## config.mk

```make
export PLATFORM = asap7
export DESIGN_NAME = pc_sequencer
export DESIGN_NICKNAME = d
export VERILOG_FILES = /design/src/rtl/pc_sequencer.sv
export SDC_FILE = /design/constraint.sdc
export NUM_CORES = 1
export LEC_CHECK = 0
export ABC_CLOCK_PERIOD_IN_PS = 975
export BUFFER_PORTS_ARGS = -buffer_cell BUFx2_ASAP7_75t_R
export CAP_MARGIN = 20
export CORE_AREA = 1 1 18.4 18.6
export CORNER = TC
export CTS_CLUSTER_SIZE = 8
export DETAILED_ROUTE_END_ITERATION = 8
export DIE_AREA = 0 0 19.4 19.6
export PLACE_DENSITY = 0.61
export RECOVER_POWER = 100
export SLEW_MARGIN = 10
export SYNTH_ARGS = -nofsm -noshare
export SYNTH_HDL_FRONTEND = slang
export SYNTH_SLANG_ARGS = --single-unit
export TNS_END_PERCENT = 5
```

## constraint.sdc

```tcl
# times in ps, capacitances in fF
create_clock -name clk -period 975 [get_ports clk]
set_input_delay 146.25 -clock clk [delete_from_list [all_inputs] [get_ports clk]]
set_output_delay 146.25 -clock clk [all_outputs]
set_load 10 [all_outputs]
```

## src/rtl/pc_sequencer.sv

```systemverilog
// ============================================================================
// pc_sequencer
// ----------------------------------------------------------------------------
// Next-PC controller for the 5-stage RISC-V core. It drives the next_pc input
// of the external program counter register, which loads every cycle, and
// chooses among sequential fetch, hold and redirect (trap, EX-stage branch,
// ID-stage jump). It also sequences the instruction-memory fetch handshake,
// parks a redirect that arrives while a fetch is outstanding, and generates
// the IF/ID and ID/EX flush strobes.
//
// Parameters
//   RESET_VECTOR      first fetch address after reset
//   TRAP_VECTOR       redirect target on trap_req
//
// Ports
//   clk               clock, rising edge
//   reset             asynchronous, active-high reset
//   pc                current PC (also the instruction-memory address)
//   next_pc           value loaded into the PC register at the next edge
//   imem_req          fetch request for address pc
//   imem_ready        instruction for pc returned this cycle
//   fetch_valid       returned instruction is on the correct path
//   stall_id          load-use hold from ID
//   jump_id           JAL/JALR resolved in ID (pulse), target jump_target_id
//   branch_taken_ex   taken branch resolved in EX (pulse), target branch_target_ex
//   trap_req          trap / exception request (pulse)
//   flush_if          squash the IF/ID register
//   flush_id          squash the ID/EX register
//   hold_count        cycles in which next_pc == pc (wrapping)
//   redirect_count    accepted redirect events (saturating)
//
// next_pc, imem_req, fetch_valid and the flushes are combinational from state
// and inputs; state, the pending target and both counters are registered.
// ============================================================================
module pc_sequencer #(
    parameter logic [31:0] RESET_VECTOR = 32'h0000_0000,
    parameter logic [31:0] TRAP_VECTOR  = 32'h0000_0100
) (
    input  logic        clk,
    input  logic        reset,
    input  logic [31:0] pc,
    output logic [31:0] next_pc,
    output logic        imem_req,
    input  logic        imem_ready,
    output logic        fetch_valid,
    input  logic        stall_id,
    input  logic        jump_id,
    input  logic [31:0] jump_target_id,
    input  logic        branch_taken_ex,
    input  logic [31:0] branch_target_ex,
    input  logic        trap_req,
    output logic        flush_if,
    output logic        flush_id,
    output logic [31:0] hold_count,
    output logic [15:0] redirect_count
);

    localparam int unsigned XLEN    = 32;
    localparam int unsigned RCNT_W  = 16;
    localparam logic [XLEN-1:0] ALIGN_MASK = 32'hFFFF_FFFC;
    localparam logic [XLEN-1:0] PC_STEP    = 32'd4;

    typedef enum logic [1:0] {
        BOOT  = 2'd0,
        RUN   = 2'd1,
        DRAIN = 2'd2
    } state_e;

    state_e              state_q, state_d;
    logic [XLEN-1:0]     pending_q, pending_d;
    logic [XLEN-1:0]     hold_count_q, hold_count_d;
    logic [RCNT_W-1:0]   redirect_count_q, redirect_count_d;

    // Redirect decode
    logic                redir_valid;
    logic                redir_hard;      // trap or branch: flush both stages
    logic [XLEN-1:0]     redir_raw;
    logic [XLEN-1:0]     redir_target;

    // Prioritised redirect select: trap > branch > unstalled jump
    always_comb begin
        redir_valid = 1'b0;
        redir_hard  = 1'b0;
        redir_raw   = '0;
        if (trap_req) begin
            redir_valid = 1'b1;
            redir_hard  = 1'b1;
            redir_raw   = TRAP_VECTOR;
        end else if (branch_taken_ex) begin
            redir_valid = 1'b1;
            redir_hard  = 1'b1;
            redir_raw   = branch_target_ex;
        end else if (jump_id && !stall_id) begin
            redir_valid = 1'b1;
            redir_raw   = jump_target_id;
        end
    end

    // Targets are always word aligned
    assign redir_target = redir_raw & ALIGN_MASK;

    // State register
    always_ff @(posedge clk or posedge reset) begin
        if (reset) begin
            state_q          <= BOOT;
            pending_q        <= '0;
            hold_count_q     <= '0;
            redirect_count_q <= '0;
        end else begin
            state_q          <= state_d;
            pending_q        <= pending_d;
            hold_count_q     <= hold_count_d;
            redirect_count_q <= redirect_count_d;
        end
    end

    // Next-state and fetch/flush outputs
    always_comb begin
        state_d     = state_q;
        pending_d   = pending_q;
        next_pc     = pc;
        imem_req    = 1'b0;
        fetch_valid = 1'b0;
        flush_if    = 1'b0;
        flush_id    = 1'b0;

        unique case (state_q)
            BOOT: begin
                // Inputs are ignored; reset state also lands here, so the
                // combinational outputs take their reset values immediately.
                next_pc = RESET_VECTOR;
                state_d = RUN;
            end

            RUN: begin
                imem_req = 1'b1;
                if (redir_valid) begin
                    flush_if = 1'b1;
                    flush_id = redir_hard;
                    if (imem_ready) begin
                        next_pc = redir_target;
                    end else begin
                        // Outstanding access must complete; park the target
                        pending_d = redir_target;
                        state_d   = DRAIN;
                    end
                end else if (imem_ready && !stall_id) begin
                    next_pc     = pc + PC_STEP;
                    fetch_valid = 1'b1;
                end
            end

            DRAIN: begin
                imem_req = 1'b1;
                if (redir_valid) begin
                    // Newest event wins
                    flush_if  = 1'b1;
                    flush_id  = redir_hard;
                    pending_d = redir_target;
                end
                if (imem_ready) begin
                    next_pc = redir_valid ? redir_target : pending_q;
                    state_d = RUN;
                end
            end

            default: begin
                next_pc = RESET_VECTOR;
                state_d = BOOT;
            end
        endcase
    end

    // Performance counters
    always_comb begin
        hold_count_d     = hold_count_q;
        redirect_count_d = redirect_count_q;
        if (state_q != BOOT) begin
            if (next_pc == pc) begin
                hold_count_d = hold_count_q + 32'd1;
            end
            if (redir_valid && (redirect_count_q != {RCNT_W{1'b1}})) begin
                redirect_count_d = redirect_count_q + 16'd1;
            end
        end
    end

    assign hold_count     = hold_count_q;
    assign redirect_count = redirect_count_q;

endmodule

```

=== Yosys cells after proc, flatten, opt, wreduce, memory -nomap -nowiden ===
Cells that the tools add are included.

* Register bits: 82
* Output and inout port bits: 84

* Add/sub/neg operators: 3
* Equal/unequal tests: 7
* Mux-type cells: 29
* Reductions and logical operators: 12

{| class="wikitable"
|+ Operator list
! kind !! number
|-
| $mux 32 || 10
|-
| $pmux 32 s2 || 2
|-
| $add 32x1->32 const B || 1
|-
| $add 32x3->32 const B || 1
|-
| $eq 32x32->1 || 1
|-
| $add 16x1->16 const B || 1
|-
| $ne 16x16->1 const B || 1
|-
| $mux 1 || 13
|-
| $mux 2 || 3
|-
| $ne 2x2->1 const B || 3
|-
| $pmux 2 s3 || 1
|-
| $reduce_and 3->1 || 2
|-
| $reduce_and 2->1 || 2
|-
| $reduce_bool 2->1 || 2
|-
| $logic_and 1x1->1 || 3
|-
| $eq 2x1->1 const B || 1
|-
| $eq 2x2->1 const B || 1
|-
| $logic_not 2->1 || 1
|-
| $reduce_or 2->1 || 1
|-
| $logic_not 1->1 || 1
|}

=== Depth between registers and ports, before layout ===
Gate-level depths: netlist (run 1).

* Word-level depth: 10
* Depth in mapped cells: 17
* Gate-level depth less buffers: 13

=== Least setup slack after synthesis (run 1) ===
OpenSTA, ideal clock, no wires.

* Kind: input -> register
* Start point: input pc[3]
* End point: register hold_count_q[22], in the netlist hold_count[22]
* Arrival time: 625.1 ps
* Slack: 323.8 ps
* Cell stages on the path: 14
* Buffers on the path: 2
* Cells stage by stage: BUFx6f > AND4x2 > AND5x1 > AND4x1 > AOI211x1 > OAI22x1 > XNOR2x2 > OA211x2 > AND4x2 > NAND2x2 > OR3x2 > BUFx6f > OR3x1 > XNOR2x1

* Longest elaborated chain between the ends: 6

{| class="wikitable"
|+ Ends and longest elaborated chain
! item !! line !! text
|-
| start, declared || 41 || <nowiki>input logic [31:0] pc,</nowiki>
|-
| $add 32x3->32 || 148 || <nowiki>next_pc = pc + PC_STEP;</nowiki>
|-
| $mux 32 || 147 || <nowiki>end else if (imem_ready && !stall_id) begin</nowiki>
|-
| $mux 32 || 137 || <nowiki>if (redir_valid) begin</nowiki>
|-
| $pmux 32 s2 || 127 || <nowiki>unique case (state_q)</nowiki>
|-
| via next_pc[27] || 42 || <nowiki>output logic [31:0] next_pc,</nowiki>
|-
| $eq 32x32->1 || 179 || <nowiki>if (next_pc == pc) begin</nowiki>
|-
| $reduce_and 2->1 (no line) || - ||
|-
| end signal, assigned || 112 || <nowiki>hold_count_q <= hold_count_d;</nowiki>
|-
| end, declared || 71 || <nowiki>logic [XLEN-1:0] hold_count_q, hold_count_d;</nowiki>
|}

The timed path passes the listed nets, and every way through them passes these cells.
A chain may end at the register's enable or synchronous reset.

=== Worst setup path after layout (run 1) ===
* Start point: input branch_taken_ex
* End point: register hold_count_q[23], in the netlist hold_count[23]

* Longest elaborated chain between the ends: 7

{| class="wikitable"
|+ Ends and longest elaborated chain
! item !! line !! text
|-
| start, declared || 49 || <nowiki>input logic branch_taken_ex,</nowiki>
|-
| $mux 1 / $mux 32 (equally long branches) || 89 || <nowiki>end else if (branch_taken_ex) begin</nowiki>
|-
| $mux 1 / $mux 32 (equally long branches) || 85 || <nowiki>if (trap_req) begin</nowiki>
|-
| $mux 32, on equally long branches || - ||
|-
| $mux 32, on equally long branches || 161, 137 ||
|-
| $pmux 32 s2 * || 127 ||
|-
| $eq 32x32->1 * || 179 ||
|-
| $reduce_and 2->1 (no line) * || - ||
|}

Every way passes the cells marked *; elsewhere a longest branch is shown, timed or not.

==> results.cfg, run 1 <==
[worst_setup_path]
critPathLaunch = branch_taken_ex
critPathKind = in -> reg
crit_chain = BUFx2 > OR2x2 > AO21x1 > BUFx6f > NAND2x1 > OA211x2 > AO32x1 > AOI221x1 > AND5x1 > AND4x1 > NAND2x2 > OR3x2 > OR4x1 > XNOR2x2
cp_max_fo = 42
crit_path_start_kind = primary input
end_kind = register
critPathSlowestCell = AO21x1
path_buf_inv = 2
crit_family = simple AND/OR/NAND/NOR gates
rr_worst_depth = 13
cp_num_cells = 14
r2r_start = state_q[0]
critical_path_required_ps = 1026
cpPeakStageDelay_ps = 154
arrival_ps = 896

[power]
power.density_nw_per_um2 = 3440
fin_total_pwr_uw = 470
p_leak_nw = 107
peakVddDrop_uv = 977

[cells_and_area]
n_antenna_cell = 0
syn2layout_area_growth_pct = 15.4
fillers = 1676
nets = 1279
instances_no_fill = 1309
drive_above_1_share_pct = 39.0

[detailed_routing]
drt_iter0_drc = 206
drt-total-wl_mm = 3.55
vias = 10300
drcViolationCount = 0
wire_per_inst_um = 2.72
ant_nets = 0
vias_per_cell = 7.89
drtPass1Iterations = 6

[global_routing]
track_usage_pct = 11.1
grt_pass1_vias = 9110
globalRoute.totalOverflow = 0
grt_max_degree = 51
grt_pass1_wl_mm = 5.27

[logic_synthesis]
synthArstFlopShare_pct = 100
ys_warn_count = 1
ys_seq_area_share_pct = 26.2
ys_ff_latch = 82
ys_types = 47
netlist_area_sq_um = 118
syn_inst = 958
avgSynthCellArea_sq_um = 0.124
yosys_most_used_dff = DFFASRHQNx1

[sta]
setup_viol = 0
setup_tns_ps = 0
fin_crit_sh_pct = 86.7
rsz0062_at_grt = no
max-slew-margin-rel_pct = -5.46
fmax_mhz = 1180
finalHoldViolCount = 0
fin_skew_ps = 6.26
tightestPinTransition_ps = 337
fin_crit_ps = 846
maxSlewViolCount = 39

[floorplanning]
die_y_um = 19.6
start_util_pct = 39.5
rows = 64
num_io_pins = 187
die_area_sq_um = 380
die_x_um = 19.4
core_sq_um = 300

[clocking]
clk_pin_slew_ps = 31
cts.path.max_buffers = 2
tritoncts_num_sinks = 82
ctsHoldBuffers = 0
postCtsSetupBuffers = 0
cts_resized = 0
cts-htree-levels = 3
cts_tree = built
cts-root-buf = BUFx4
clk_latency_ps = 70
cts_buffers = 9

[run_status]
failed_checks = slew limit
run_status = complete, but fails checks

[hold_path]
hold_depth = 1
worstHoldPathType = reg -> reg
min-delay-start = pending_q[16]

[placed_design]
placed_cells_incl_taps = 1293
gp_congestion = 0.625
port_buffers = 182
hpwl_mm = 2.75

[run]
max-cap-violations = 0
[cell type report]
class                           count  area [sq um]  share of cell area (%)
Inverter                          103          4.52                    3.31
Multi-Input combinational cell    708          77.6                    56.8
Tap cell                          128          3.73                    2.73
Clock inverter                      6          1.08                   0.789
Clock buffer                       10          1.12                   0.821
Tie cell                           82          3.59                    2.62
Sequential cell                    82          31.1                    22.7
Timing Repair Buffer              190          14.0                    10.2
[layer usage]
metal	global-route usage, %	wire (um)
M4	2.75	326
M2	25.1	1350
M7	0	0
M3	23.1	1740
M5	2.74	135
M6	0	0
[cell usage after synthesis, types with 3 or more instances]
library cell | count | area (sq um)
AND2x2 | 76 | 6.65
BUFx3 | 8 | 0.700
AND4x1 | 58 | 5.92
OR4x1 | 25 | 2.55
NAND3x1 | 3 | 0.481
OR3x1 | 37 | 3.24
AND5x1 | 14 | 1.63
BUFx2 | 51 | 3.72
DFFASRHQNx1 | 82 | 31.1
XNOR2x1 | 6 | 1.05
NOR2x1 | 40 | 3.50
AO32x1 | 9 | 1.05
AO221x1 | 9 | 1.31
AOI21x1 | 18 | 2.10
NAND2x1 | 44 | 3.85
OA21x2 | 52 | 5.31
NOR3x1 | 4 | 0.642
BUFx6f | 5 | 0.729
OR5x1 | 10 | 1.17
OAI22x1 | 6 | 0.875
AOI221x1 | 8 | 1.63
OA22x2 | 6 | 0.875
AND3x1 | 39 | 3.41
AO211x2 | 7 | 1.63
OAI21x1 | 46 | 5.37
OR2x2 | 23 | 2.01
AOI211x1 | 5 | 0.875
AO21x1 | 69 | 6.04
INVx1 | 102 | 4.46
XNOR2x2 | 52 | 8.34
OA211x2 | 21 | 2.45
[where the power goes]
part	switching, mW	internal (mW)	total (mW)
Sequential	0.0208	0.106	0.127
Combinational	0.177	0.0971	0.274
Clock	0.0427	0.0252	0.0680
[logic make-up (layout without fill, tap and decap cells)]
kind of cell / count (synthesis) / in the layout / synth area share [%]
simple gates: 381 / 381 / 30.6
compound gates: 266 / 266 / 26.6
buf+inv: 167 / 309 / 8.16
flops: 82 / 82 / 26.2
xor+xnor: 61 / 61 / 8.35
other cells: 1 / 82 / 0.0369
[final timing paths]
check,end,slack (ps)
min,pending_q[16],54
min reg2reg,pending_q[16],54
max reg2reg,hold_count[23],275
min in group asynchronous,hold_count[14],138
max in group asynchronous,pending_q[3],620
max,hold_count[23],129
[state kept, by name, indices dropped and copies added (netlist names)]
| signal | flops |
|---|---|
| hold_count | 32 |
| pending_q | 32 |
| redirect_count | 16 |
| state_q | 2 |
[metrics by stage]
step | area, sq um | hold WS (ps) | utilization, % | setup slack, ps
after floorplan | 122 | 53.9 | - | 324
after global placement | 135 | 55.6 | 44.9 | 168
after detailed placement | 135 | 56.6 | 44.9 | 164
after CTS | 137 | 55.0 | 45.7 | 240
after global routing | 137 | 56.4 | 45.6 | 111
final | 137 | 54.2 | 45.6 | 129
[cells in the final DEF (no fill, tap or decap), drive strengths merged, types with 7 or more instances in the layout]
cell and n:
AND2 76, AND3 41, AND4 60, AND5 15, AO21 69, AO211 7
AO221 9, AO32 9, AOI21 18, AOI221 8, BUF 200, DFFASRHQN 82
INV 107, NAND2 46, NOR2 40, OA21 52, OA211 21, OAI21 46
OR2 23, OR3 38, OR4 25, OR5 10, TIEHI 82, XNOR2 58
Note: power is estimated with default switching activity, not from simulation.
==> run 2: changes to the inputs <==
--- a/config.mk
+++ b/config.mk
@@ -8,12 +8,12 @@
 export ABC_CLOCK_PERIOD_IN_PS = 975
 export BUFFER_PORTS_ARGS = -buffer_cell BUFx2_ASAP7_75t_R
 export CAP_MARGIN = 20
-export CORE_AREA = 1 1 18.4 18.6
+export CORE_AREA = 2 2 17.2 17.4
 export CORNER = TC
 export CTS_CLUSTER_SIZE = 8
 export DETAILED_ROUTE_END_ITERATION = 8
-export DIE_AREA = 0 0 19.4 19.6
-export PLACE_DENSITY = 0.61
+export DIE_AREA = 0 0 19.2 19.4
+export PLACE_DENSITY = 0.76
 export RECOVER_POWER = 100
 export SLEW_MARGIN = 10
 export SYNTH_ARGS = -nofsm -noshare
==> results.cfg, run 2 (synthesized netlist as in run 1, its figures left out) <==
[sta]
setup_tns_ps = 0
fin_skew_ps = 7.33
max-slew-margin-rel_pct = -19.4
fin_crit_ps = 823
rsz0062_at_grt = no
fmax_mhz = 1210
fin_crit_sh_pct = 84.5
maxSlewViolCount = 42
setup_viol = 0
tightestPinTransition_ps = 382
finalHoldViolCount = 0

[cells_and_area]
n_antenna_cell = 0
nets = 1282
final_cell_mix = BUFx2 (187), INVx1 (102), DFFASRHQNx1 (82), TIEHIx1 (82), AND2x2 (76)
final_common_cell = BUFx2
drive_above_1_share_pct = 38.9
syn2layout_area_growth_pct = 14.8
utilization_pct = 59.5

[worst_setup_path]
critPathKind = in -> reg
critPathSlowestCell = AO21x1
crit_chain = BUFx2 > OR2x2 > AO21x1 > BUFx2 > NAND2x1 > OA211x2 > AO32x1 > AOI221x1 > AND5x1 > AND4x1 > NAND2x1 > OR3x1 > OR4x1 > XNOR2x2
cpPeakStageDelay_ps = 114
cp_max_fo = 29
end_kind = register
crit_path_start_kind = primary input
rr_worst_depth = 13
arrival_ps = 872
critical_path_required_ps = 1024

[detailed_routing]
vias = 10500
drt_iter0_drc = 339
vias_per_cell = 8.14
wire_per_inst_um = 2.70
ant_nets = 0
drcViolationCount = 0
drtPass1Iterations = 4
drt-total-wl_mm = 3.50

[clocking]
cts-root-buf = BUFx4
cts-htree-levels = 3
cts_buffers = 9
cts.path.max_buffers = 2
cts_tree = built
cts_resized = 0
clk_latency_ps = 70
postCtsSetupBuffers = 0
tritoncts_num_sinks = 82
ctsHoldBuffers = 0
clk_pin_slew_ps = 29

[floorplanning]
rows = 56
die_area_sq_um = 372
core_sq_um = 229
start_util_pct = 51.8
die_x_um = 19.2
num_io_pins = 187
die_y_um = 19.4

[global_routing]
grt_pass1_wl_mm = 5.19
grt_max_degree = 43
globalRoute.totalOverflow = 0
grt_pass1_vias = 9188
track_usage_pct = 10.9

[placed_design]
port_buffers = 182
gp_congestion = 0.643
hpwl_mm = 2.77

[power]
p_leak_nw = 107
seq_power_share_pct = 27.5
switching_share_pct = 51.4
power.switching_uw = 239
power.density_nw_per_um2 = 3410
pwr-share-clk_pct = 13.4
p_int_uw = 225
combPwrFrac_pct = 59.1
peakVddDrop_uv = 1170

[hold_path]
worstHoldPathType = reg -> reg
hold_depth = 1

[run]
max-cap-violations = 0

[run_status]
run_status = complete, but fails checks
failed_checks = slew limit
[run 2: area by class of cell]
| type | instances | area [sq um] |
|---|---|---|
| flip-flops and latches | 82 | 31.1 |
| clock inverters | 6 | 0.831 |
| multi-input cells | 708 | 77.5 |
| repair buffers | 193 | 14.2 |
| clock buffers | 10 | 0.991 |
| inverters | 103 | 4.52 |
| tie cells | 82 | 3.59 |
| well taps | 112 | 3.27 |
| fillers | 1352 | 92.6 |
[run 2: power by group through the flow]
| stage | combinational [mW] | clock [mW] | sequential [mW] |
|---|---|---|---|
| 3_3_place_gp | 0.271 | 0 | 0.129 |
| 3_5_place_dp | 0.272 | 0 | 0.130 |
| 4_1_cts | 0.273 | 0.0629 | 0.127 |
| 6_report | 0.274 | 0.0623 | 0.128 |
| 5_1_grt | 0.282 | 0.0653 | 0.129 |
| 2_1_floorplan | 0.227 | 0 | 0.126 |
[run 2: worst max-delay path: cells and delay by family]
| family | cells | cell delay (ps) |
|---|---|---|
| buffers and inverters | 2 | 128 |
| AND/OR/NAND/NOR | 7 | 345 |
| AO/OA/AOI/OAI | 4 | 209 |
| XOR/XNOR | 1 | 30 |
[run 2: through the flow]
stage | setup WS, ps | cell area, sq um | cells | hold slack, ps | total power [mW]
floorplan | 324 | 122 | 1039 | 53.9 | 0.353
global placement | 202 | 134 | 1280 | 55.8 | 0.400
detailed placement | 201 | 134 | 1280 | 56.1 | 0.402
CTS | 274 | 136 | 1296 | 54.7 | 0.463
global route | 139 | 136 | 1296 | 56.9 | 0.477
finish | 152 | 136 | 1296 | 54.3 | 0.464
[run 2: path summary, 6_finish.rpt]
kind                                  from                 to  slack (ps)
min reg2reg                  pending_q[24]      pending_q[24]          54
min in group asynchronous            reset  redirect_count[7]         168
max reg2reg                     state_q[0]     hold_count[23]         245
max                        branch_taken_ex     hold_count[23]         152
min                          pending_q[24]      pending_q[24]          54
max in group asynchronous            reset      pending_q[13]         609
[run 2: layer usage]
layer  track usage (%)  wire, um  share of wire [%]
M3                21.5      1660                 48
M4                4.95       519                 15
M2                23.3      1160                 33
M5                3.41       158                4.5
M6                   0         2              0.057
M7                   0         0                  0
==> run 3: changes to the inputs <==
--- a/config.mk
+++ b/config.mk
@@ -5,7 +5,7 @@
 export SDC_FILE = /design/constraint.sdc
 export NUM_CORES = 1
 export LEC_CHECK = 0
-export ABC_CLOCK_PERIOD_IN_PS = 975
+export ABC_CLOCK_PERIOD_IN_PS = 690
 export BUFFER_PORTS_ARGS = -buffer_cell BUFx2_ASAP7_75t_R
 export CAP_MARGIN = 20
 export CORE_AREA = 2 2 17.2 17.4
@@ -13,7 +13,7 @@
 export CTS_CLUSTER_SIZE = 8
 export DETAILED_ROUTE_END_ITERATION = 8
 export DIE_AREA = 0 0 19.2 19.4
-export PLACE_DENSITY = 0.76
+export PLACE_DENSITY = 0.79
 export RECOVER_POWER = 100
 export SLEW_MARGIN = 10
 export SYNTH_ARGS = -nofsm -noshare
==> constraint.sdc (replaced) <==
# times in ps, capacitances in fF
create_clock -name clk -period 690 [get_ports clk]
set_input_delay 103.5 -clock clk [delete_from_list [all_inputs] [get_ports clk]]
set_output_delay 103.5 -clock clk [all_outputs]
set_load 10 [all_outputs]
==> results.cfg, run 3 (synthesized netlist as in run 1, its figures left out) <==
[run_status]
run_status = complete, but fails checks
failed_checks = capacitance limit, slew limit

[sta]
finalHoldViolCount = 0
tightestPinTransition_ps = 461
fin_crit_ps = 634
hold_ws_ps = 54.5
maxSlewViolCount = 52
setup_viol = 0
fmax_mhz = 1580
rsz0062_at_grt = no
fin_skew_ps = 5.99
setup_tns_ps = 0
max-slew-margin-rel_pct = -43.9
fin_crit_sh_pct = 91.9

[hold_path]
min-delay-start = pending_q[16]
worstHoldPathType = reg -> reg

[worst_setup_path]
critPathKind = in -> reg
arrival_ps = 684
end_kind = register
r2r_start = state_q[1]
cp_max_fo = 22
crit_path_start_kind = primary input
critical_path_required_ps = 741
critPathLaunch = stall_id

[power]
switching_share_pct = 51.6
seq_power_share_pct = 26.6
power.switching_uw = 344
combPwrFrac_pct = 59.2
power.density_nw_per_um2 = 4820
pwr-share-clk_pct = 14.2
p_leak_nw = 110
p_int_uw = 323
peakVddDrop_uv = 2020

[detailed_routing]
ant_nets = 0
vias = 10600
wire_per_inst_um = 2.69
drcViolationCount = 0
drtPass1Iterations = 4
vias_per_cell = 8.06
drt_iter0_drc = 346
drt-total-wl_mm = 3.53

[placed_design]
hpwl_mm = 2.85
gp_congestion = 0.673
placed_cells_incl_taps = 1299
port_buffers = 182

[clocking]
clk_pin_slew_ps = 30
postCtsSetupBuffers = 0
cts_tree = built
cts.path.max_buffers = 2
tritoncts_num_sinks = 82
cts_buffers = 9
ctsHoldBuffers = 0
clk_latency_ps = 70
cts-root-buf = BUFx4
cts-htree-levels = 3
cts_resized = 0

[floorplanning]
die_area_sq_um = 372
start_util_pct = 51.8
die_y_um = 19.4
rows = 56
die_x_um = 19.2
num_io_pins = 187
core_sq_um = 229

[global_routing]
grt_max_degree = 52
grt_pass1_wl_mm = 5.23
grt_pass1_vias = 9250
track_usage_pct = 11.0
globalRoute.totalOverflow = 0

[cells_and_area]
nets = 1301
final_cell_mix = BUFx2 (193), INVx1 (102), DFFASRHQNx1 (82), TIEHIx1 (82), AND2x2 (76)
utilization_pct = 60.6
n_antenna_cell = 0
drive_above_1_share_pct = 40.1
instances_no_fill = 1315
syn2layout_area_growth_pct = 16.9
final_common_cell = BUFx2

[run]
max-cap-violations = 1
## run 3: final cells by class
cell class	count	area (sq um)
repair buffers	212	16.0
clock inverters	7	1.49
multi-input cells	708	77.6
flip-flops and latches	82	31.1
clock buffers	9	0.919
fillers	1305	90.2
well taps	112	3.27
inverters	103	4.52
tie cells	82	3.59
## run 3: power by group through the flow
stage               logic, mW  clock network [mW]  registers [mW]
global route            0.407              0.0999           0.179
finish                  0.395              0.0947           0.177
detailed placement      0.395                   0           0.181
floorplan               0.321                   0           0.177
global placement        0.392                   0           0.180
CTS                     0.396              0.0953           0.177
## run 3: worst max-delay path, stage by stage
cell and delay (ps):
BUFx2 17, INVx1 36, AO21x1 58, BUFx2 73
NAND2x2 44, OA211x2 47, AO32x1 31, AOI221x1 18
AND5x1 46, AND4x1 50, NAND2x2 14, OR3x2 58
OR4x1 46, XNOR2x2 30
## run 3: final timing paths
check	cells after the start	endpoint	slack [ps]
min	1	pending_q[16]	55
max	14	hold_count[23]	56
min in group asynchronous	2	redirect_count[14]	150
min reg2reg	1	pending_q[16]	55
max reg2reg	13	hold_count[27]	89
max in group asynchronous	3	hold_count[21]	345
## run 3: per-layer routing
| layer | track usage (%) | vias up | wire length (um) |
|---|---|---|---|
| M1 | - | 3807 | - |
| M2 | 23.7 | 5638 | 1130 |
| M3 | 21.3 | 992 | 1660 |
| M4 | 4.67 | 158 | 546 |
| M5 | 4.02 | 2 | 187 |
| M6 | 0 | 0 | 0 |
| M7 | 0 | - | 0 |
## run 3: per-stage QoR
step	setup WS, ps	power, mW	area (sq um)
2_1_floorplan	81.6	0.498	122
3_3_place_gp	43.6	0.572	136
3_5_place_dp	41.6	0.575	136
4_1_cts	107	0.668	139
5_1_grt	53.4	0.686	138
6_report	56.2	0.667	138
